### config.mk
export PLATFORM = asap7
export DESIGN_NAME = system_bus_interconnect
export DESIGN_NICKNAME = d
export VERILOG_FILES = /design/src/rtl/sysbus_pkg.sv /design/src/rtl/sysbus_decoder.sv /design/src/rtl/system_bus_interconnect.sv
export SDC_FILE = /design/constraint.sdc
export NUM_CORES = 1
export LEC_CHECK = 0
export ABC_CLOCK_PERIOD_IN_PS = 355
export BUFFER_PORTS_ARGS = -buffer_cell BUFx2_ASAP7_75t_R
export CELL_PAD_IN_SITES_DETAIL_PLACEMENT = 0
export CELL_PAD_IN_SITES_GLOBAL_PLACEMENT = 1
export CORE_MARGIN = 1
export CORE_UTILIZATION = 31
export CORNER = TC
export CTS_BUF_LIST = BUFx4_ASAP7_75t_R BUFx8_ASAP7_75t_R BUFx16f_ASAP7_75t_R
export CTS_CLUSTER_SIZE = 8
export DETAILED_ROUTE_END_ITERATION = 8
export HOLD_SLACK_MARGIN = 5.0
export PLACE_DENSITY = 0.83
export SYNTH_ARGS = -nofsm -noshare
export SYNTH_HDL_FRONTEND = slang
export SYNTH_SLANG_ARGS = --single-unit
### constraint.sdc
# times in ps, capacitances in fF
create_clock -name clock -period 355 [get_ports clock]
set_clock_uncertainty 20 [all_clocks]
set_input_delay 17.75 -clock clock [delete_from_list [all_inputs] [get_ports clock]]
set_output_delay 17.75 -clock clock [all_outputs]
set_load 0.5 [all_outputs]
### src/rtl/sysbus_pkg.sv
// Shared definitions for the system bus interconnect: FSM state encoding,
// load-type encoding carried to the slaves, and the default address map.
package sysbus_pkg;

    typedef enum logic [1:0] {
        ST_IDLE   = 2'd0,
        ST_ACCESS = 2'd1,
        ST_RESP   = 2'd2
    } sysbus_state_e;

    typedef enum logic [2:0] {
        RT_LB  = 3'd0,
        RT_LH  = 3'd1,
        RT_LW  = 3'd2,
        RT_LBU = 3'd4,
        RT_LHU = 3'd5
    } read_type_e;

    // Four 64 KiB windows starting at 0; slave 0 sits in the LSBs.
    localparam logic [4*32-1:0] DEFAULT_BASE = {32'h0003_0000, 32'h0002_0000,
                                                32'h0001_0000, 32'h0000_0000};
    localparam logic [4*32-1:0] DEFAULT_MASK = {4{32'hFFFF_0000}};

endpackage

### src/rtl/sysbus_decoder.sv
// Combinational address decoder: reports whether the address falls in any
// slave window and which slave owns it. Overlapping windows resolve to the
// lowest slave index.
module sysbus_decoder #(
    parameter int                       NUM_SLAVES = 4,
    parameter logic [NUM_SLAVES*32-1:0] SLAVE_BASE = '0,
    parameter logic [NUM_SLAVES*32-1:0] SLAVE_MASK = '0,
    parameter int                       IDX_W      = $clog2(NUM_SLAVES)
) (
    input  logic [31:0]      addr,
    output logic             hit,
    output logic [IDX_W-1:0] index
);

    // Scan from the top down so the lowest matching slave is written last.
    always_comb begin
        hit   = 1'b0;
        index = '0;
        for (int k = NUM_SLAVES - 1; k >= 0; k--) begin
            if ((addr & SLAVE_MASK[k*32 +: 32]) == SLAVE_BASE[k*32 +: 32]) begin
                hit   = 1'b1;
                index = IDX_W'(k);
            end
        end
    end

endmodule

### src/rtl/system_bus_interconnect.sv
// Single-master to NUM_SLAVES bus interconnect with an IDLE/ACCESS/RESP FSM.
// Optional feature: define SYSBUS_TIMEOUT_EN to abort an ACCESS that has
// waited TIMEOUT_CYC cycles without s_ready; otherwise ACCESS waits forever.
//
// Handshake: the CPU raises cpu_req and holds it (with stable address and
// data) until the one-cycle cpu_ready pulse; a slave completes its access by
// raising its s_ready bit while its s_sel bit is high, and s_ready from any
// slave that is not selected is never looked at.
module system_bus_interconnect
    import sysbus_pkg::*;
#(
    parameter int                       NUM_SLAVES  = 4,
    parameter int                       DATA_W      = 32,
    parameter logic [NUM_SLAVES*32-1:0] SLAVE_BASE  = DEFAULT_BASE,
    parameter logic [NUM_SLAVES*32-1:0] SLAVE_MASK  = DEFAULT_MASK,
    parameter int                       TIMEOUT_CYC = 16,
    localparam int                      IDX_W       = $clog2(NUM_SLAVES)
) (
    input  logic                         clock,
    input  logic                         reset,
    // CPU side
    input  logic                         cpu_req,
    input  logic [31:0]                  cpu_addr,
    input  logic                         cpu_write_en,
    input  logic [DATA_W-1:0]            cpu_write_data,
    input  logic [2:0]                   cpu_read_type,
    output logic                         cpu_ready,
    output logic                         cpu_err,
    output logic [DATA_W-1:0]            cpu_read_data,
    output logic [IDX_W-1:0]             cpu_device_id,
    // Slave side
    output logic [NUM_SLAVES-1:0]        s_sel,
    output logic [31:0]                  s_addr,
    output logic                         s_write_en,
    output logic [DATA_W-1:0]            s_write_data,
    output logic [2:0]                   s_read_type,
    input  logic [NUM_SLAVES-1:0]        s_ready,
    input  logic [NUM_SLAVES*DATA_W-1:0] s_read_data,
    // FSM state for observation
    output logic [1:0]                   dbg_state
);

    localparam logic [1:0] S_IDLE   = 2'(ST_IDLE);
    localparam logic [1:0] S_ACCESS = 2'(ST_ACCESS);
    localparam logic [1:0] S_RESP   = 2'(ST_RESP);

    logic [1:0]        state;
    logic [31:0]       addr_q;
    logic [DATA_W-1:0] wdata_q;
    logic              we_q;
    logic [2:0]        rt_q;
    logic [IDX_W-1:0]  idx_q;
    logic              err_q;
    logic [DATA_W-1:0] rdata_q;
    logic [IDX_W-1:0]  dev_q;

    logic              dec_hit;
    logic [IDX_W-1:0]  dec_idx;
    logic              sel_ready;
    logic [DATA_W-1:0] sel_rdata;
    logic              to_expire;

    sysbus_decoder #(
        .NUM_SLAVES (NUM_SLAVES),
        .SLAVE_BASE (SLAVE_BASE),
        .SLAVE_MASK (SLAVE_MASK),
        .IDX_W      (IDX_W)
    ) u_decoder (
        .addr  (cpu_addr),
        .hit   (dec_hit),
        .index (dec_idx)
    );

    // Pick out only the latched slave's ready bit and read-data slice.
    always_comb begin
        sel_ready = 1'b0;
        sel_rdata = '0;
        for (int k = 0; k < NUM_SLAVES; k++) begin
            if (idx_q == IDX_W'(k)) begin
                sel_ready = s_ready[k];
                sel_rdata = s_read_data[k*DATA_W +: DATA_W];
            end
        end
    end

`ifdef SYSBUS_TIMEOUT_EN
    localparam int CNT_W = $clog2(TIMEOUT_CYC + 1);
    logic [CNT_W-1:0] to_cnt;

    assign to_expire = (to_cnt == CNT_W'(TIMEOUT_CYC - 1));

    // Count stalled ACCESS cycles; cleared whenever the FSM is not stalled.
    always_ff @(posedge clock) begin
        if (!reset) begin
            to_cnt <= '0;
        end else if (state == S_ACCESS && !sel_ready) begin
            to_cnt <= to_cnt + 1'b1;
        end else begin
            to_cnt <= '0;
        end
    end
`else
    assign to_expire = 1'b0;
`endif

    // Transaction FSM: latch the request, wait for the slave, report back.
    always_ff @(posedge clock) begin
        if (!reset) begin
            state   <= S_IDLE;
            addr_q  <= '0;
            wdata_q <= '0;
            we_q    <= 1'b0;
            rt_q    <= '0;
            idx_q   <= '0;
            err_q   <= 1'b0;
            rdata_q <= '0;
            dev_q   <= '0;
        end else begin
            case (state)
                S_IDLE: begin
                    if (cpu_req) begin
                        addr_q  <= cpu_addr;
                        wdata_q <= cpu_write_data;
                        we_q    <= cpu_write_en;
                        rt_q    <= cpu_read_type;
                        idx_q   <= dec_idx;
                        if (dec_hit) begin
                            state <= S_ACCESS;
                            err_q <= 1'b0;
                        end else begin
                            // Miss: answer straight away, no slave is touched.
                            state   <= S_RESP;
                            err_q   <= 1'b1;
                            rdata_q <= '0;
                            dev_q   <= dec_idx;
                        end
                    end
                end
                S_ACCESS: begin
                    if (sel_ready) begin
                        state   <= S_RESP;
                        err_q   <= 1'b0;
                        rdata_q <= we_q ? '0 : sel_rdata;
                        dev_q   <= idx_q;
                    end else if (to_expire) begin
                        state   <= S_RESP;
                        err_q   <= 1'b1;
                        rdata_q <= '0;
                        dev_q   <= idx_q;
                    end
                end
                S_RESP: begin
                    state <= S_IDLE;
                end
                default: begin
                    state <= S_IDLE;
                end
            endcase
        end
    end

    assign s_sel         = (state == S_ACCESS) ? (NUM_SLAVES'(1) << idx_q) : '0;
    assign s_write_en    = (state == S_ACCESS) && we_q;
    assign s_addr        = addr_q;
    assign s_write_data  = wdata_q;
    assign s_read_type   = rt_q;
    assign cpu_ready     = (state == S_RESP);
    assign cpu_err       = (state == S_RESP) && err_q;
    assign cpu_read_data = rdata_q;
    assign cpu_device_id = dev_q;
    assign dbg_state     = state;

endmodule

### asap7_excerpts/config.mk
# Excerpt of asap7/config.mk
# The design's config.mk overrides what is set with ?=.
export DONT_USE_CELLS          = *x1p*_ASAP7* *xp*_ASAP7*
export DONT_USE_CELLS          += SDF* ICG*
export MIN_ROUTING_LAYER       ?= M2
export MIN_CLK_ROUTING_LAYER   ?= M4
export MAX_ROUTING_LAYER       ?= M7
### asap7_excerpts/tech.lef
# Excerpt of asap7/lef/asap7_tech_1x_201209.lef
LAYER M1
  TYPE ROUTING ;
  DIRECTION VERTICAL ;
  PITCH 0.036 ;
  WIDTH 0.018 ;
END M1
LAYER M2
  TYPE ROUTING ;
  DIRECTION HORIZONTAL ;
  WIDTH 0.018 ;
  PITCH 0.045 0.036 ;
END M2
LAYER M3
  TYPE ROUTING ;
  DIRECTION VERTICAL ;
  PITCH 0.036 ;
  WIDTH 0.018 ;
END M3
LAYER M4
  TYPE ROUTING ;
  DIRECTION HORIZONTAL ;
  PITCH 0.048 ;
  WIDTH 0.024 ;
END M4
LAYER M5
  TYPE ROUTING ;
  DIRECTION VERTICAL ;
  PITCH 0.048 ;
  WIDTH 0.024 ;
END M5
LAYER M6
  TYPE ROUTING ;
  DIRECTION HORIZONTAL ;
  PITCH 0.064 ;
  WIDTH 0.032 ;
END M6
LAYER M7
  TYPE ROUTING ;
  DIRECTION VERTICAL ;
  PITCH 0.064 ;
  WIDTH 0.032 ;
  TYPE ROUTING ;
  DIRECTION VERTICAL ;
END M7
# Excerpt of asap7/lef/asap7sc7p5t_28_R_1x_220121a.lef
SITE asap7sc7p5t
  CLASS CORE ;
  SIZE 0.054 BY 0.270 ;
END asap7sc7p5t
### asap7_excerpts/setRC.tcl
# Excerpt of asap7/setRC.tcl
# kohm/um and fF/um, for estimates until the routed wires are extracted.
set_layer_rc -layer M2 -resistance 4.62311E-02 -capacitance 1.84542E-01
set_layer_rc -layer M3 -resistance 3.63251E-02 -capacitance 1.53955E-01
set_layer_rc -layer M4 -resistance 2.03083E-02 -capacitance 1.89434E-01
set_layer_rc -layer M5 -resistance 1.93005E-02 -capacitance 1.71593E-01
set_layer_rc -layer M6 -resistance 1.18619E-02 -capacitance 1.76146E-01
set_layer_rc -layer M7 -resistance 1.25311E-02 -capacitance 1.47030E-01
set_wire_rc -signal -resistance 3.23151E-02 -capacitance 1.73323E-01
set_wire_rc -clock -resistance 5.13971E-02 -capacitance 1.44549E-01
### asap7_excerpts/cells.lib
/* An excerpt, not the whole library; the values are those that the flow read. It holds, for a
   selection of cell families, the type with the most total area after synthesis of the first run.
   Some cells of the worst setup path after synthesis of the first run are included. Some of that
   path's arcs have their delay table, with only the index points near the path's slews and loads.
   Where several tables fit an arc's edges, the slowest sets its delay; tables that set no delay on
   this path are left out. All files have the units and conditions of the first. Other cells,
   attributes and tables are omitted. */
/* asap7/lib/NLDM/asap7sc7p5t_INVBUF_RVT_TT_nldm_220122.lib.gz */
library (asap7sc7p5t_INVBUF_RVT_TT_nldm_211120) {
  delay_model : table_lookup;
  capacitive_load_unit (1,ff);
  leakage_power_unit : "1pW";
  time_unit : "1ps";
  voltage_unit : "1V";
  input_threshold_pct_fall : 50;
  input_threshold_pct_rise : 50;
  nom_temperature : 25;
  nom_voltage : 0.7;
  output_threshold_pct_fall : 50;
  output_threshold_pct_rise : 50;
  slew_lower_threshold_pct_fall : 10;
  slew_lower_threshold_pct_rise : 10;
  slew_upper_threshold_pct_fall : 90;
  slew_upper_threshold_pct_rise : 90;
  operating_conditions (PVT_0P7V_25C) {
    process : 1;
    temperature : 25;
    voltage : 0.7;
  }
  lu_table_template (delay_template_7x7_x1) {
    variable_1 : input_net_transition;
    variable_2 : total_output_net_capacitance;
  }
  cell (BUFx6f_ASAP7_75t_R) {
    area : 0.1458;
    pin (Y) {
      direction : output;
      function : "A";
      timing () {
        related_pin : "A";
        timing_sense : positive_unate;
        timing_type : combinational;
        cell_fall (delay_template_7x7_x1) {
          index_1 ("10, 20, 40");
          index_2 ("2.88, 5.76, 11.52");
          values ( \
            "17.6858, 19.9362, 23.7036", \
            "21.2604, 23.4789, 27.2467", \
            "27.2737, 29.6023, 33.501" \
          );
        }
      }
    }
    pin (A) {
      direction : input;
      capacitance : 1.20287;
      rise_capacitance : 1.20169;
      fall_capacitance : 1.20287;
    }
  }
}
/* asap7/lib/NLDM/asap7sc7p5t_OA_RVT_TT_nldm_211120.lib.gz */
library (asap7sc7p5t_OA_RVT_TT_nldm_211120) {
  lu_table_template (delay_template_7x7_x1) {
    variable_1 : input_net_transition;
    variable_2 : total_output_net_capacitance;
  }
  cell (OA211x2_ASAP7_75t_R) {
    area : 0.11664;
    leakage_power () {
      value : 158.446;
    }
    pin (Y) {
      direction : output;
      function : "(A1 * B * C) + (A2 * B * C)";
    }
    pin (A1) {
      direction : input;
      capacitance : 0.488092;
      rise_capacitance : 0.483123;
      fall_capacitance : 0.488092;
    }
    pin (A2) {
      direction : input;
      capacitance : 0.516908;
      rise_capacitance : 0.516651;
      fall_capacitance : 0.516908;
    }
    pin (B) {
      direction : input;
      capacitance : 0.393812;
      rise_capacitance : 0.393812;
      fall_capacitance : 0.387549;
    }
    pin (C) {
      direction : input;
      capacitance : 0.404454;
      rise_capacitance : 0.404454;
      fall_capacitance : 0.395856;
    }
  }
  cell (OA21x2_ASAP7_75t_R) {
    area : 0.10206;
    pin (Y) {
      direction : output;
      function : "(A1 * B) + (A2 * B)";
      timing () {
        related_pin : "B";
        timing_sense : positive_unate;
        timing_type : combinational;
        when : "(A1 * !A2)";
        cell_fall (delay_template_7x7_x1) {
          index_1 ("5, 10, 20, 40");
          index_2 ("1.44, 2.88");
          values ( \
            "16.9089, 19.8966", \
            "18.7101, 21.695", \
            "22.3075, 25.2924", \
            "28.3945, 31.4929" \
          );
        }
      }
    }
    pin (A1) {
      direction : input;
      capacitance : 0.554684;
      rise_capacitance : 0.547145;
      fall_capacitance : 0.554684;
    }
    pin (A2) {
      direction : input;
      capacitance : 0.584891;
      rise_capacitance : 0.583924;
      fall_capacitance : 0.584891;
    }
    pin (B) {
      direction : input;
      capacitance : 0.572654;
      rise_capacitance : 0.572654;
      fall_capacitance : 0.565111;
    }
  }
}
/* asap7/lib/NLDM/asap7sc7p5t_SEQ_RVT_TT_nldm_220123.lib */
library (asap7sc7p5t_SEQ_RVT_TT_nldm_220123) {
  lu_table_template (delay_template_7x7) {
    variable_1 : input_net_transition;
    variable_2 : total_output_net_capacitance;
  }
  cell (DFFHQNx1_ASAP7_75t_R) {
    area : 0.2916;
    leakage_power () {
      value : 229.737;
    }
    pin (QN) {
      direction : output;
      function : "IQN";
      timing () {
        related_pin : "CLK";
        timing_sense : non_unate;
        timing_type : rising_edge;
        cell_fall (delay_template_7x7) {
          index_1 ("5, 10");
          index_2 ("2.88, 5.76");
          values ( \
            "58.9449, 71.3712", \
            "60.6831, 73.1098" \
          );
        }
      }
    }
    pin (CLK) {
      direction : input;
      capacitance : 0.474736;
      rise_capacitance : 0.474467;
      fall_capacitance : 0.474736;
    }
    pin (D) {
      direction : input;
      capacitance : 0.558822;
      rise_capacitance : 0.558822;
      fall_capacitance : 0.555706;
    }
    ff (IQN,IQNN) {
      clocked_on : "CLK";
      next_state : "!D";
    }
  }
}
/* asap7/lib/NLDM/asap7sc7p5t_SIMPLE_RVT_TT_nldm_211120.lib.gz */
library (asap7sc7p5t_SIMPLE_RVT_TT_nldm_211120) {
  lu_table_template (delay_template_7x7_x1) {
    variable_1 : input_net_transition;
    variable_2 : total_output_net_capacitance;
  }
  cell (NAND2x1_ASAP7_75t_R) {
    area : 0.08748;
    leakage_power () {
      value : 91.2355;
    }
    pin (Y) {
      direction : output;
      function : "(!A) + (!B)";
    }
    pin (A) {
      direction : input;
      capacitance : 0.990183;
      rise_capacitance : 0.990183;
      fall_capacitance : 0.953971;
    }
    pin (B) {
      direction : input;
      capacitance : 0.990331;
      rise_capacitance : 0.988843;
      fall_capacitance : 0.990331;
    }
  }
  cell (NAND2x2_ASAP7_75t_R) {
    area : 0.1458;
    pin (Y) {
      direction : output;
      function : "(!A) + (!B)";
      timing () {
        related_pin : "B";
        timing_sense : negative_unate;
        timing_type : combinational;
        cell_rise (delay_template_7x7_x1) {
          index_1 ("10, 20");
          index_2 ("5.76, 11.52, 23.04");
          values ( \
            "19.2224, 30.8196, 53.7091", \
            "22.8014, 34.3481, 57.3793" \
          );
        }
      }
    }
    pin (A) {
      direction : input;
      capacitance : 1.92205;
      rise_capacitance : 1.92205;
      fall_capacitance : 1.84754;
    }
    pin (B) {
      direction : input;
      capacitance : 2.03952;
      rise_capacitance : 2.03814;
      fall_capacitance : 2.03952;
    }
  }
  cell (OR4x1_ASAP7_75t_R) {
    area : 0.10206;
    pin (Y) {
      direction : output;
      function : "(A) + (B) + (C) + (D)";
      timing () {
        related_pin : "B";
        timing_sense : positive_unate;
        timing_type : combinational;
        cell_fall (delay_template_7x7_x1) {
          index_1 ("40, 80, 160");
          index_2 ("0.72, 1.44, 2.88");
          values ( \
            "42.1769, 46.2311, 52.866", \
            "49.3899, 53.6617, 60.4896", \
            "60.6361, 65.0833, 72.185" \
          );
        }
      }
    }
    pin (A) {
      direction : input;
      capacitance : 0.596175;
      rise_capacitance : 0.596175;
      fall_capacitance : 0.592498;
    }
    pin (B) {
      direction : input;
      capacitance : 0.551855;
      rise_capacitance : 0.541074;
      fall_capacitance : 0.551855;
    }
    pin (C) {
      direction : input;
      capacitance : 0.547777;
      rise_capacitance : 0.537029;
      fall_capacitance : 0.547777;
    }
    pin (D) {
      direction : input;
      capacitance : 0.567232;
      rise_capacitance : 0.554792;
      fall_capacitance : 0.567232;
    }
  }
}
Cells and area after synthesis of the first run, for the excerpt's cell types --
Cells by type:
- DFFHQNx1 | count 107, total area 31.201 µm²
- OA211x2 | count 136, total area 15.863 µm²
- NAND2x1 | count 98, total area 8.573 µm²
- OR4x1 | count 5, total area 0.510 µm²
- OA21x2 | count 4, total area 0.408 µm²
- BUFx6f | count 1, total area 0.146 µm²
- NAND2x2 | count 1, total area 0.146 µm²
- other types (15) | count 435, total area 31.172 µm²
- all cells | count 787, total area 88.019 µm²

Cell delays on the worst setup path before layout of the first run --
No wires, ideal clock.
Launch: path type register to register, clock arrival at the launching flip-flop 0.0 ps
Arcs:
- DFFHQNx1 | pins CLK->QN, edge in and out rise->fall, input transition 0.0 ps, output load 4.51 fF, arc delay 64.2 ps
- OR4x1 | pins B->Y, edge in and out fall->fall, input transition 45.2 ps, output load 1.01 fF, arc delay 44.7 ps
- OA211x2 | pins B->Y, edge in and out fall->fall, input transition 16.5 ps, output load 2.07 fF, arc delay 40.7 ps
- OA21x2 | pins B->Y, edge in and out fall->fall, input transition 17.7 ps, output load 1.20 fF, arc delay 21.0 ps
- BUFx6f | pins A->Y, edge in and out fall->fall, input transition 10.8 ps, output load 6.49 fF, arc delay 20.7 ps
- NAND2x2 | pins B->Y, edge in and out fall->rise, input transition 12.1 ps, output load 10.22 fF, arc delay 28.9 ps
- OA211x2 | pins A1->Y, edge in and out rise->rise, input transition 57.6 ps, output load 0.56 fF, arc delay 37.4 ps
End of the path: data arrival time 257.7 ps, required time 314.7 ps, setup slack 57.0 ps

==> results by stage, run 1 <==
STA:
- For the pin with the worst max-slew slack, the measured transition is 187 ps.
- The number of hold violations in the final report is 0.
- Setup violations remaining at the end of the flow were counted as 0.
- Dividing the final minimum period by the clock period gives 99.6%.
- The maximum clock frequency is 2830 MHz.
- Adding up every negative setup slack in the final design gives 0 ps.
- Headroom to the max-slew limit came out at 41.6%.
- The number of pins with negative max-slew slack in the final report is 0.
- The post-layout minimum cycle time is 353 ps.
- Setup repair after global routing left no endpoint under its margin.

GRT:
- The final global-route overflow total is 0.
- The combined global-route utilization of all metal layers is 8.97%.
- The number of global-route vias before repair is 8332.
- The first global-routing pass estimated 4180 um of wire.
- The maximum number of pins on one net before global-route repair is 118.

Setup path:
- Data arrives at the worst endpoint at 392 ps.
- STA classifies the critical path endpoint as a flop.
- The worst setup path is launched from a flop.
- Data on the critical path is required at its endpoint by 393 ps.
- The type of the worst setup path is flop to flop.
- Of all nets on the critical path, the largest fanout is 59.

Final layout:
- The layout overhead on the synthesized area is 54.9%.
- In the final design database the tool counted 1576 nets.
- The fill cell total of the finished layout is 1438.
- The count of antenna diodes in the layout is 0.
- The most common cell after layout, fill and taps aside is BUFx2_ASAP7_75t_R.
- The library cells used most frequently in the layout, excluding fill and tap cells, are BUFx2_ASAP7_75t_R (617), INVx1_ASAP7_75t_R (177), OA211x2_ASAP7_75t_R (136).
- The share of final-layout standard cells stronger than drive strength 1 is 63.1%.

Die:
- The die covers 355 um2.
- During I/O placement, the number of pins put on the boundary was 313.
- In this run the horizontal extent of the chip is 18.9 um.
- The area of the core is 281 um2.
- In this run the core area contains 62 standard-cell rows.
- The initial core utilization is 31.3%.
- The overall die height is 18.9 um.

Route:
- In the final routing, the length of wire on M2 measures 1050 um.
- The first-pass detailed-route iteration total is 4.
- The post-detailed-route DRC marker count is 0.
- The detailed-routed wire length on M4 is 418 um.
- The number of vias in the routed layout is 9182.
- The routed wire length on M3 is 1220 um.
- After detailed routing, the total wire length is 2780 um.
- Dividing the detail-routed via count by the number of cells gives 6.11.
- The remaining antenna violation count is 0.
- After detailed routing, the average wire length per cell comes to 1.85 um.
- The number of design-rule violations left by the first detailed-router iteration is 262.

Logic synthesis:
- A synthesized cell averages 0.112 um2.
- For this run, the number of Yosys warnings is 1.
- The most area-hungry cell type in the Yosys netlist is DFFHQNx1_ASAP7_75t_R.
- Ranked by total cell area, the synthesized netlist is headed by DFFHQNx1_ASAP7_75t_R (35%), OA211x2_ASAP7_75t_R (18%), NAND2x1_ASAP7_75t_R (9.7%).
- The share of synthesized area in the top cell type comes to 35.4%.
- After synthesis, flip-flops and latches occupy 35.4% of the total area.
- After synthesis, the netlist uses 22 different library cells.
- Among all flip-flop cells after synthesis, the most frequent one is DFFHQNx1_ASAP7_75t_R.
- The post-synthesis register bit count is 107.
- Synthesis produced 787 cells.
- The number of nets handed over by synthesis was 990.
- Counting flops with an async set or reset pin after synthesis yields a share of 0%.
- The area of the mapped netlist is 88.0 um2.

Power and ir drop:
- In this run the static leakage power is 0.132 uW.
- Overall power consumption after layout is estimated at 814 uW.
- The worst supply voltage drop on vdd is 2.15 mV.
- The ratio of total power to cell area is 5970 nW/um2.

Worst hold path:
- The class of the tightest hold or removal check is input pin to flop.

Clocking:
- The maximum root-to-sink buffer count is 2.
- In this run the number of H-tree levels came out at 3.
- TritonCTS built the clock tree.
- The number of sinks handled by clock tree synthesis is 107.
- The insertion delay of the later-clocked pin in the worst-skew pair is 68 ps.
- The number of resized instances in the post-cts repair step is 0.
- Clock tree synthesis selected as its root buffer the cell BUFx4_ASAP7_75t_R.
- The number of CTS-inserted buffers is 9.
- The clock input transition at the sequential cells of the worst setup and hold paths is 32 ps.

Placement:
- The HPWL after detailed placement is 1840 um.
- Port buffering added 312 buffers.
- Routability-driven placement finished with a final weighted congestion of 0.543.

Job:
- The count of max-cap constraint violations is 0.

Outcome:
- The flow ran to the end, and the final reports show no timing, DRC or antenna violations.
## final timing paths
path / from / end / slack, ps / cells after the start
hold / removal: reset / dbg_state[1] / 0.03 / 3
setup reg to reg: idx_q[0] / cpu_read_data[29] / 2 / 7
setup / recovery: idx_q[0] / cpu_read_data[29] / 2 / 7
hold reg to reg: err_q / err_q / 53 / 2
## what timing repair did
action | in CTS | in global routing
hold endpoints to repair | 106 | 25
endpoints found under the setup margin | 0 | 13
setup buffers | 0 | 1
hold buffers | 240 | 66
## power breakdown
group	switching (uW)	internal (uW)
Combinational	78.2	122
Sequential	5.43	375
Clock	132	101
## kinds of logic after synthesis
family	after synthesis	synth area share (%)
buffers and inverters	241	14.8
DFF	107	35.4
AOI/OAI and AO/OA	211	26.7
and+or+nand+nor	228	23.0
## flip-flops by register name, summed over array words and instances, names as in the netlist
signal and flops:
we_q 1, s_read_type 3, err_q 1, dbg_state 2, s_write_data 32, cpu_read_data 32
idx_q 2, s_addr 32, cpu_device_id 2
## metal layers
layer | global-route usage (%) | vias to the layer above | share of wire (%)
M3 | 16.0 | 655 | 44
M2 | 20.4 | 4686 | 38
M4 | 5.65 | 129 | 15
M7 | 0 | - | 0
M6 | 0 | 0 | 0
M1 | - | 3712 | -
M5 | 2.17 | 0 | 3.2
## synth_stat cells (2+ instances only)
library cell	number
AO32x1_ASAP7_75t_R	2
NAND2x1_ASAP7_75t_R	98
BUFx12f_ASAP7_75t_R	3
AND3x1_ASAP7_75t_R	8
AND4x1_ASAP7_75t_R	4
OA21x2_ASAP7_75t_R	4
AND2x2_ASAP7_75t_R	3
OR2x2_ASAP7_75t_R	69
OR4x1_ASAP7_75t_R	5
OR3x1_ASAP7_75t_R	36
INVx1_ASAP7_75t_R	177
OAI21x1_ASAP7_75t_R	33
BUFx2_ASAP7_75t_R	60
OA211x2_ASAP7_75t_R	136
DFFHQNx1_ASAP7_75t_R	107
NOR2x1_ASAP7_75t_R	2
AO21x1_ASAP7_75t_R	35
## area by class of cell
class                   count  area (um2)  area share, %
clock inverters             4       0.627          0.460
clock buffers              12        1.74           1.27
well taps                 124        3.62           2.65
flip-flops and latches    107        31.2           22.9
repair buffers            639        47.7           34.9
inverters                 177        7.74           5.68
multi-input cells         439        43.8           32.1
## stage by stage
step	std cells	setup slack, ps	hold WS (ps)	util (%)	instance area [um2]
final	1502	1.54	0.0267	48.5	136
after global routing	1502	0.730	6.45	48.5	136
after CTS	1434	12.3	-21.0	46.7	131
after detailed placement	1178	39.3	34.0	39.6	111
after global placement	1178	41.7	33.7	39.6	111
after floorplan	787	57.0	17.2	-	88.0
## worst max-delay path, stage by stage (launching register included)
cell                  delay (ps)
DFFHQNx3_ASAP7_75t_R          92
BUFx24_ASAP7_75t_R            40
OA211x2_ASAP7_75t_R           57
BUFx2_ASAP7_75t_R             20
OR3x1_ASAP7_75t_R             28
BUFx2_ASAP7_75t_R             20
OAI21x1_ASAP7_75t_R           11
BUFx2_ASAP7_75t_R             21
Power figures use the tool's default switching activity.
==> run 2: changes to the inputs <==
--- a/config.mk
+++ b/config.mk
@@ -16,6 +16,7 @@
 export CTS_CLUSTER_SIZE = 8
 export DETAILED_ROUTE_END_ITERATION = 8
 export HOLD_SLACK_MARGIN = 5.0
+export MAX_ROUTING_LAYER = M5
 export PLACE_DENSITY = 0.83
 export SYNTH_ARGS = -nofsm -noshare
 export SYNTH_HDL_FRONTEND = slang
==> results by stage, run 2 (synthesis gave the netlist of run 1 again) <==
Route:
- The first-pass detailed-route iteration total is 4.
- The number of design-rule violations left by the first detailed-router iteration is 135.
- The detailed router placed 9120 vias in this run.
- After detailed routing, the average wire length per cell comes to 1.82 um.
- The wire length after detailed routing is 2720 um.
- The count of nets left with antenna violations once routing finished came out at 0.
- The number of vias per cell after detailed routing is 6.10.
- For this run, design rule violations remaining after detail routing come to 0.

Clocking:
- After clock tree synthesis, the clock-pin slew on the worst setup and hold paths is 33 ps.
- For this design, the sink count on the clock tree is 107.
- The buffer type at the clock tree root is BUFx4_ASAP7_75t_R.
- The maximum root-to-sink buffer count is 2.
- The insertion delay of the later-clocked pin in the worst-skew pair is 68 ps.
- The number of levels the H-tree was split into is 3.
- Buffers added to address setup during post-CTS repair amount to 0.
- The number of CTS-inserted buffers is 9.
- The clock tree from TritonCTS is done.

Placement:
- Input and output buffers added on the ports amount to 312.
- The global placement routability congestion is 0.604.
- The post-placement worst setup slack is 41.7 ps.
- The HPWL after detailed placement is 1850 um.
- The cell count after placement is 1177.

Final layout:
- At the end of the flow, the number of nets in the layout was 1569.
- The share of final-layout standard cells stronger than drive strength 1 is 62.9%.
- The layout overhead on the synthesized area is 53.7%.
- The number of antenna diodes in the final layout is 0.
- The most common cell after layout, fill and taps aside is BUFx2_ASAP7_75t_R.
- In the layout the commonest cells are BUFx2_ASAP7_75t_R (613), INVx1_ASAP7_75t_R (177), OA211x2_ASAP7_75t_R (136).
- The non-filler instance count after layout is 1495.

GRT:
- For this run the aggregate overflow at the end of global routing stands at 0.
- The combined global-route utilization of all metal layers is 11.5%.
- The number of global-route vias before repair is 8208.
- The first global-routing pass estimated 4120 um of wire.
- The maximum number of pins on one net before global-route repair is 118.

Power and ir drop:
- For this design the ratio of total power to cell area is 5980 nW/um2.
- The worst-case IR drop observed on VDD is 2.69 mV.
- The design internal power is 593 uW.
- The analysis attributes to cell leakage a power of 0.130 uW.
- The proportion of power drawn by flip-flops and latches is 47.0%.
- The net load switching power is 215 uW.
- The share of total power dissipated in combinational logic is 24.8%.
- The clock network is responsible for 28.2% of the overall power.
- Net switching is 26.6% of the power.

Die:
- Once the floorplan was initialized, standard cells occupied 31.3% of the core.
- The floorplan step defined a die boundary enclosing 355 um2.
- The overall die width is 18.9 um.
- The overall die height is 18.9 um.
- The number of placement rows is 62.
- Pin placement for this block handled 313 I/O pins.
- The area of the core is 281 um2.

STA:
- The pin slew with the least headroom to its limit is 188 ps.
- In the finished design, the share of the clock period the worst path needs comes to 98.6%.
- The worst pin sits at a relative slew slack of 41.4%.
- Setup violations remaining at the end of the flow were counted as 0.
- The number of pins with negative max-slew slack in the final report is 0.
- The hold slack is 6.53 ps.
- The number of hold violations in the final report came to 0.
- Subtracting the final worst setup slack from the clock period gives 350 ps.
- The setup slack after layout is 5.12 ps.
- The maximum clock frequency is 2860 MHz.

Setup path:
- The capturing instance or port of the critical path is cpu_read_data[0].
- Data on the critical path arrives at its endpoint at 388 ps.
- The minimum setup slack among reg-to-reg paths is 5 ps.
- The element type at the critical path start is a flop.
- STA classifies the critical path endpoint as a flop.
- The worst register-to-register path ends at cpu_read_data[0].
- For the worst setup path, the data required time is 393 ps.
- The worst setup path is of the flop to flop kind.
- Tracing the worst setup path back leads to its startpoint at idx_q[0].
- Along the worst path, the maximum fanout reaches 117.
- The launch instance of the worst register-to-register path is idx_q[0].
- The length in cells of the worst reg-to-reg path is 7.

Outcome:
- The run finished with clean final reports.

Worst hold path:
- The class of the tightest hold or removal check is input pin to flop.
- In this run the most critical hold path is launched from s_ready[3].

Job:
- The tool flagged a number of max-cap violations equal to 0.
==> run 2: cell types whose count changed in the layout (fill, tap and decap cells not counted), sizes merged <==
cell,previous run,this run
INV,180,181
CKINVDC,1,0
BUF,651,644
==> run 2: what timing repair did <==
item | 4_1_cts | 5_1_grt
resized for setup | 0 | 4
hold buffers | 240 | 62
endpoints found under the hold margin | 106 | 18
setup endpoints to repair | 0 | 13
==> run 2: layer usage <==
metal  routed length [um]  vias up  track usage [%]
M6                      0        0                -
M2                   1070     4641             20.8
M5                     95        0             2.23
M3                   1180      660             15.9
M1                      -     3698                -
M4                    370      121             4.58
M7                      0        -                -
==> run 2: layout make-up <==
cell class              instances  area [um2]
clock buffers                  12        1.66
clock inverters                 4       0.423
fillers                      1423         146
inverters                     177        7.74
multi-input cells             439        43.8
flip-flops and latches        107        31.2
well taps                     124        3.62
repair buffers                632        46.8
==> run 2: worst min path at each step <==
stage          depth (start not counted)  slack (ps)                to
3_5_place_dp                           2          34  s_write_data[13]
3_3_place_gp                           2          34  s_write_data[13]
5_1_grt                                5           5  s_write_data[14]
2_1_floorplan                          1          17  s_write_data[13]
6_report                               5           7             err_q
4_1_cts                                3         -21    s_read_type[1]
==> run 2: through the flow <==
stage	area, um2	total power [uW]	setup TNS [ps]	util, %
CTS	131	804	0	46.5
detailed placement	111	551	0	39.5
global placement	111	550	0	39.5
finish	135	809	0	48.1
global route	135	832	-7.31	48.1
floorplan	88.0	485	0	-
==> run 2: critical path, stage by stage, from the launching register on <==
cell	delay, ps
DFFHQNx3_ASAP7_75t_R	87
BUFx12f_ASAP7_75t_R	37
OA211x2_ASAP7_75t_R	54
BUFx2_ASAP7_75t_R	20
OR3x1_ASAP7_75t_R	29
BUFx2_ASAP7_75t_R	21
OAI21x1_ASAP7_75t_R	11
BUFx2_ASAP7_75t_R	21
==> run 2: power groups by stage <==
stage                     combinational (uW)  sequential (uW)  clock, uW
after floorplan                         90.5              395          0
after global placement                   155              396          0
after detailed placement                 156              396          0
after CTS                                192              380        232
after global routing                     211              381        241
final                                    200              380        228
==> run 3: changes to the inputs <==
--- a/config.mk
+++ b/config.mk
@@ -8,16 +8,17 @@
 export ABC_CLOCK_PERIOD_IN_PS = 355
 export BUFFER_PORTS_ARGS = -buffer_cell BUFx2_ASAP7_75t_R
 export CELL_PAD_IN_SITES_DETAIL_PLACEMENT = 0
-export CELL_PAD_IN_SITES_GLOBAL_PLACEMENT = 1
+export CELL_PAD_IN_SITES_GLOBAL_PLACEMENT = 2
 export CORE_MARGIN = 1
-export CORE_UTILIZATION = 31
+export CORE_UTILIZATION = 28
 export CORNER = TC
 export CTS_BUF_LIST = BUFx4_ASAP7_75t_R BUFx8_ASAP7_75t_R BUFx16f_ASAP7_75t_R
 export CTS_CLUSTER_SIZE = 8
 export DETAILED_ROUTE_END_ITERATION = 8
+export GPL_TIMING_DRIVEN = 0
 export HOLD_SLACK_MARGIN = 5.0
 export MAX_ROUTING_LAYER = M5
-export PLACE_DENSITY = 0.83
+export PLACE_DENSITY = 0.92
 export SYNTH_ARGS = -nofsm -noshare
 export SYNTH_HDL_FRONTEND = slang
 export SYNTH_SLANG_ARGS = --single-unit
==> results by stage, run 3 (synthesis gave the netlist of run 1 again) <==
STA:
- The pin slew with the least headroom to its limit is 88.2 ps.
- Setup repair after global routing left no endpoint under its margin.
- Setup violations remaining at the end of the flow were counted as 0.
- The setup slack after layout is 16.0 ps.
- The number of hold violations in the final report was 0.
- In the finished design, the share of the clock period the worst path needs comes to 95.5%.
- Measured against its own limit, the worst slew margin works out to 72.5%.
- The number of pins with negative max-slew slack in the final report is 0.
- The post-layout minimum cycle time is 339 ps.
- In the final timing run, aggregate negative setup slack is 0 ps.
- The maximum clock frequency is 2950 MHz.

Setup path:
- Walking the worst path, the cells encountered are BUFx2 -> OA211x2 -> OAI21x1 -> NAND2x2 -> BUFx12f -> OAI21x1 -> BUFx2.
- The worst setup path is launched from a flop.
- The startpoint identified for the worst register-to-register timing path is idx_q[1].
- The number of cells on the worst reg-to-reg path is 7.
- The critical path buffer and inverter count is 3.
- The capture instance of the worst register-to-register path is cpu_read_data[29].
- The largest stage delay on the critical path is 66 ps.
- Along the worst path, the maximum fanout reaches 10.
- The critical path is of the flop to flop type.
- The worst setup path is captured at a flop.
- The critical path starts at idx_q[1].
- For the worst setup path, the data arrival time is 376 ps.
- The critical path runs through a total of 7 cells.
- Data on the critical path is required at its endpoint by 392 ps.
- The capturing instance or port of the critical path is cpu_read_data[29].
- In this design, the largest share of critical-path delay is due to compound AO/OA/AOI/OAI gates.
- The worst register-to-register path has a setup slack of 16 ps.
- The largest individual stage delay along the critical path comes from the cell DFFHQNx1_ASAP7_75t_R.

Power and ir drop:
- The design internal power is 585 uW.
- For this design the ratio of total power to cell area is 5610 nW/um2.
- The analysis attributes to net switching a power of 213 uW.
- Sequential cells burn 47.6% of the power.
- In this run switching power makes up 26.7% of total power.
- The share of total power dissipated in combinational logic is 27.6%.
- Across the VDD grid, the largest voltage drop is 2.23 mV.
- The total leakage power is 0.136 uW.
- Per report_power, the clock group accounts for 24.8% of the total.

Clocking:
- The H-tree generated during clock tree synthesis spans 3 levels.
- The number of sinks handled by clock tree synthesis is 107.
- CTS placed an instance of BUFx4_ASAP7_75t_R at the clock tree root.
- The number of setup buffers added after CTS is 0.
- After clock tree synthesis, the clock-pin slew on the worst setup and hold paths is 32 ps.
- The clock passes through at most 2 buffers.
- The insertion delay of the later-clocked pin in the worst-skew pair is 67 ps.
- The number of CTS-inserted buffers is 9.
- The clock tree from TritonCTS is done.

Route:
- In this run the remaining antenna-violating nets after routing total 0.
- The number of vias per cell after detailed routing is 5.95.
- Wires add up to 3100 um.
- The post-detailed-route DRC marker count is 0.
- The final route contains 9532 vias.
- The first routing iteration left 131 violations.
- The first-pass detailed-route iteration total is 4.
- The average routed wire per standard cell is 1.93 um.

Placement:
- OpenSTA, run right after detailed placement, puts the worst setup slack at 29.9 ps.
- Once placement finished, the instance area stood at 114 um2.
- The number of placed instances, taps included, is 1228.
- The HPWL after detailed placement is 2270 um.
- The congestion estimate from routability-driven global placement came to 0.614.
- The quantity of I/O buffers inserted on ports is 311.

Die:
- The overall die width is 19.7 um.
- The number of placement rows is 65.
- In this run the count of I/O pins placed on the die edge is 313.
- The overall die height is 19.7 um.
- After floorplanning, the core was sized to cover 310 um2.
- The initial core utilization is 28.4%.
- The floorplan step defined a die boundary enclosing 389 um2.

Final layout:
- 0 antenna diodes ended up in the layout.
- Cells with a size suffix above 1 make up 65.4% of the layout.
- The final instance area is 142 um2.
- For this run, the post-layout net count is 1671.
- Leaving out fill and tap cells, the most frequent cell in the layout is BUFx2_ASAP7_75t_R.
- Once layout is complete, the cells apart from fillers number 1602.
- The layout overhead on the synthesized area is 61.7%.
- The top cell types in the final layout, fill and taps aside, are BUFx2_ASAP7_75t_R (729), INVx1_ASAP7_75t_R (177), OA211x2_ASAP7_75t_R (136).

Outcome:
- The flow ran to the end, and the final reports show no timing, DRC or antenna violations.

Job:
- Max-cap violations in this run came to 0.

GRT:
- The number of global-route vias before repair is 8798.
- The final global-route overflow total is 0.
- The first-pass GRT wire length is 4550 um.
- The maximum number of pins on one net before global-route repair is 20.
- In the global route stage, overall resource usage came out at 12.1%.

Worst hold path:
- The worst hold path belongs to the class input pin to flop.
run 3: changes by cell type in the layout (fill, tap and decap cells not counted), moves of 2 or more:
cell,change
BUFx2_ASAP7_75t_R,+116
BUFx6f_ASAP7_75t_R,-2
BUFx12f_ASAP7_75t_R,+2
BUFx16f_ASAP7_75t_R,-2
BUFx8_ASAP7_75t_R,+2
BUFx3_ASAP7_75t_R,-12
run 3: how the worst min path moves through the flow:
stage / to / startpoint / cells after the start
6_report: cpu_read_data[6] / s_read_data[70] / 7
5_1_grt: cpu_read_data[4] / s_read_data[36] / 7
4_1_cts: cpu_read_data[26] / s_read_data[26] / 5
3_5_place_dp: s_write_data[13] / cpu_write_data[13] / 2
3_3_place_gp: s_write_data[13] / cpu_write_data[13] / 2
2_1_floorplan: s_write_data[13] / cpu_write_data[13] / 1
run 3: cell type report:
class | count | area, um2
clock inverter | 3 | 0.277
sequential | 107 | 31.2
multi-input combinational | 439 | 43.8
tap | 130 | 3.79
fill | 1649 | 168
clock buffer | 12 | 1.37
timing repair buffer | 671 | 48.9
buffer | 63 | 5.25
inverter | 177 | 7.74
run 3: repair_timing:
item / in CTS / in global routing
hold buffers: 252 / 108
hold endpoints to repair: 107 / 32
gates resized for setup: 0 / 1
cloned: 0 / 0
endpoints found under the setup margin: 1 / 19
run 3: routing by layer:
metal  part of all wire, %  routed length, um  global-route usage (%)
M2                      39               1210                    20.5
M3                      44               1370                    17.7
M4                      13                407                    4.76
M5                     3.5                107                    2.40
M6                       0                  0                       -
M7                       0                  0                       -
run 3: worst reg2reg max path, delay by kind of cell (launching register included):
family          cells  stage delay, ps
compound gates      3             112
buf+inv             3              90
flops               1              66
simple gates        1              41
run 3: per-stage QoR:
step / hold WS [ps] / utilization, % / power [uW]
2_1_floorplan: 17.2 / - / 485
3_3_place_gp: 33.8 / 36.9 / 558
3_5_place_dp: 34.2 / 36.9 / 559
4_1_cts: -22.8 / 43.4 / 788
5_1_grt: 5.52 / 45.9 / 826
6_report: 10.0 / 45.9 / 798
run 3: power by group through the flow:
stage / clock, uW / sequential, uW / combinational, uW
2_1_floorplan: 0 / 395 / 90.5
3_3_place_gp: 0 / 395 / 163
3_5_place_dp: 0 / 396 / 164
4_1_cts: 203 / 380 / 204
5_1_grt: 213 / 381 / 232
6_report: 198 / 380 / 220
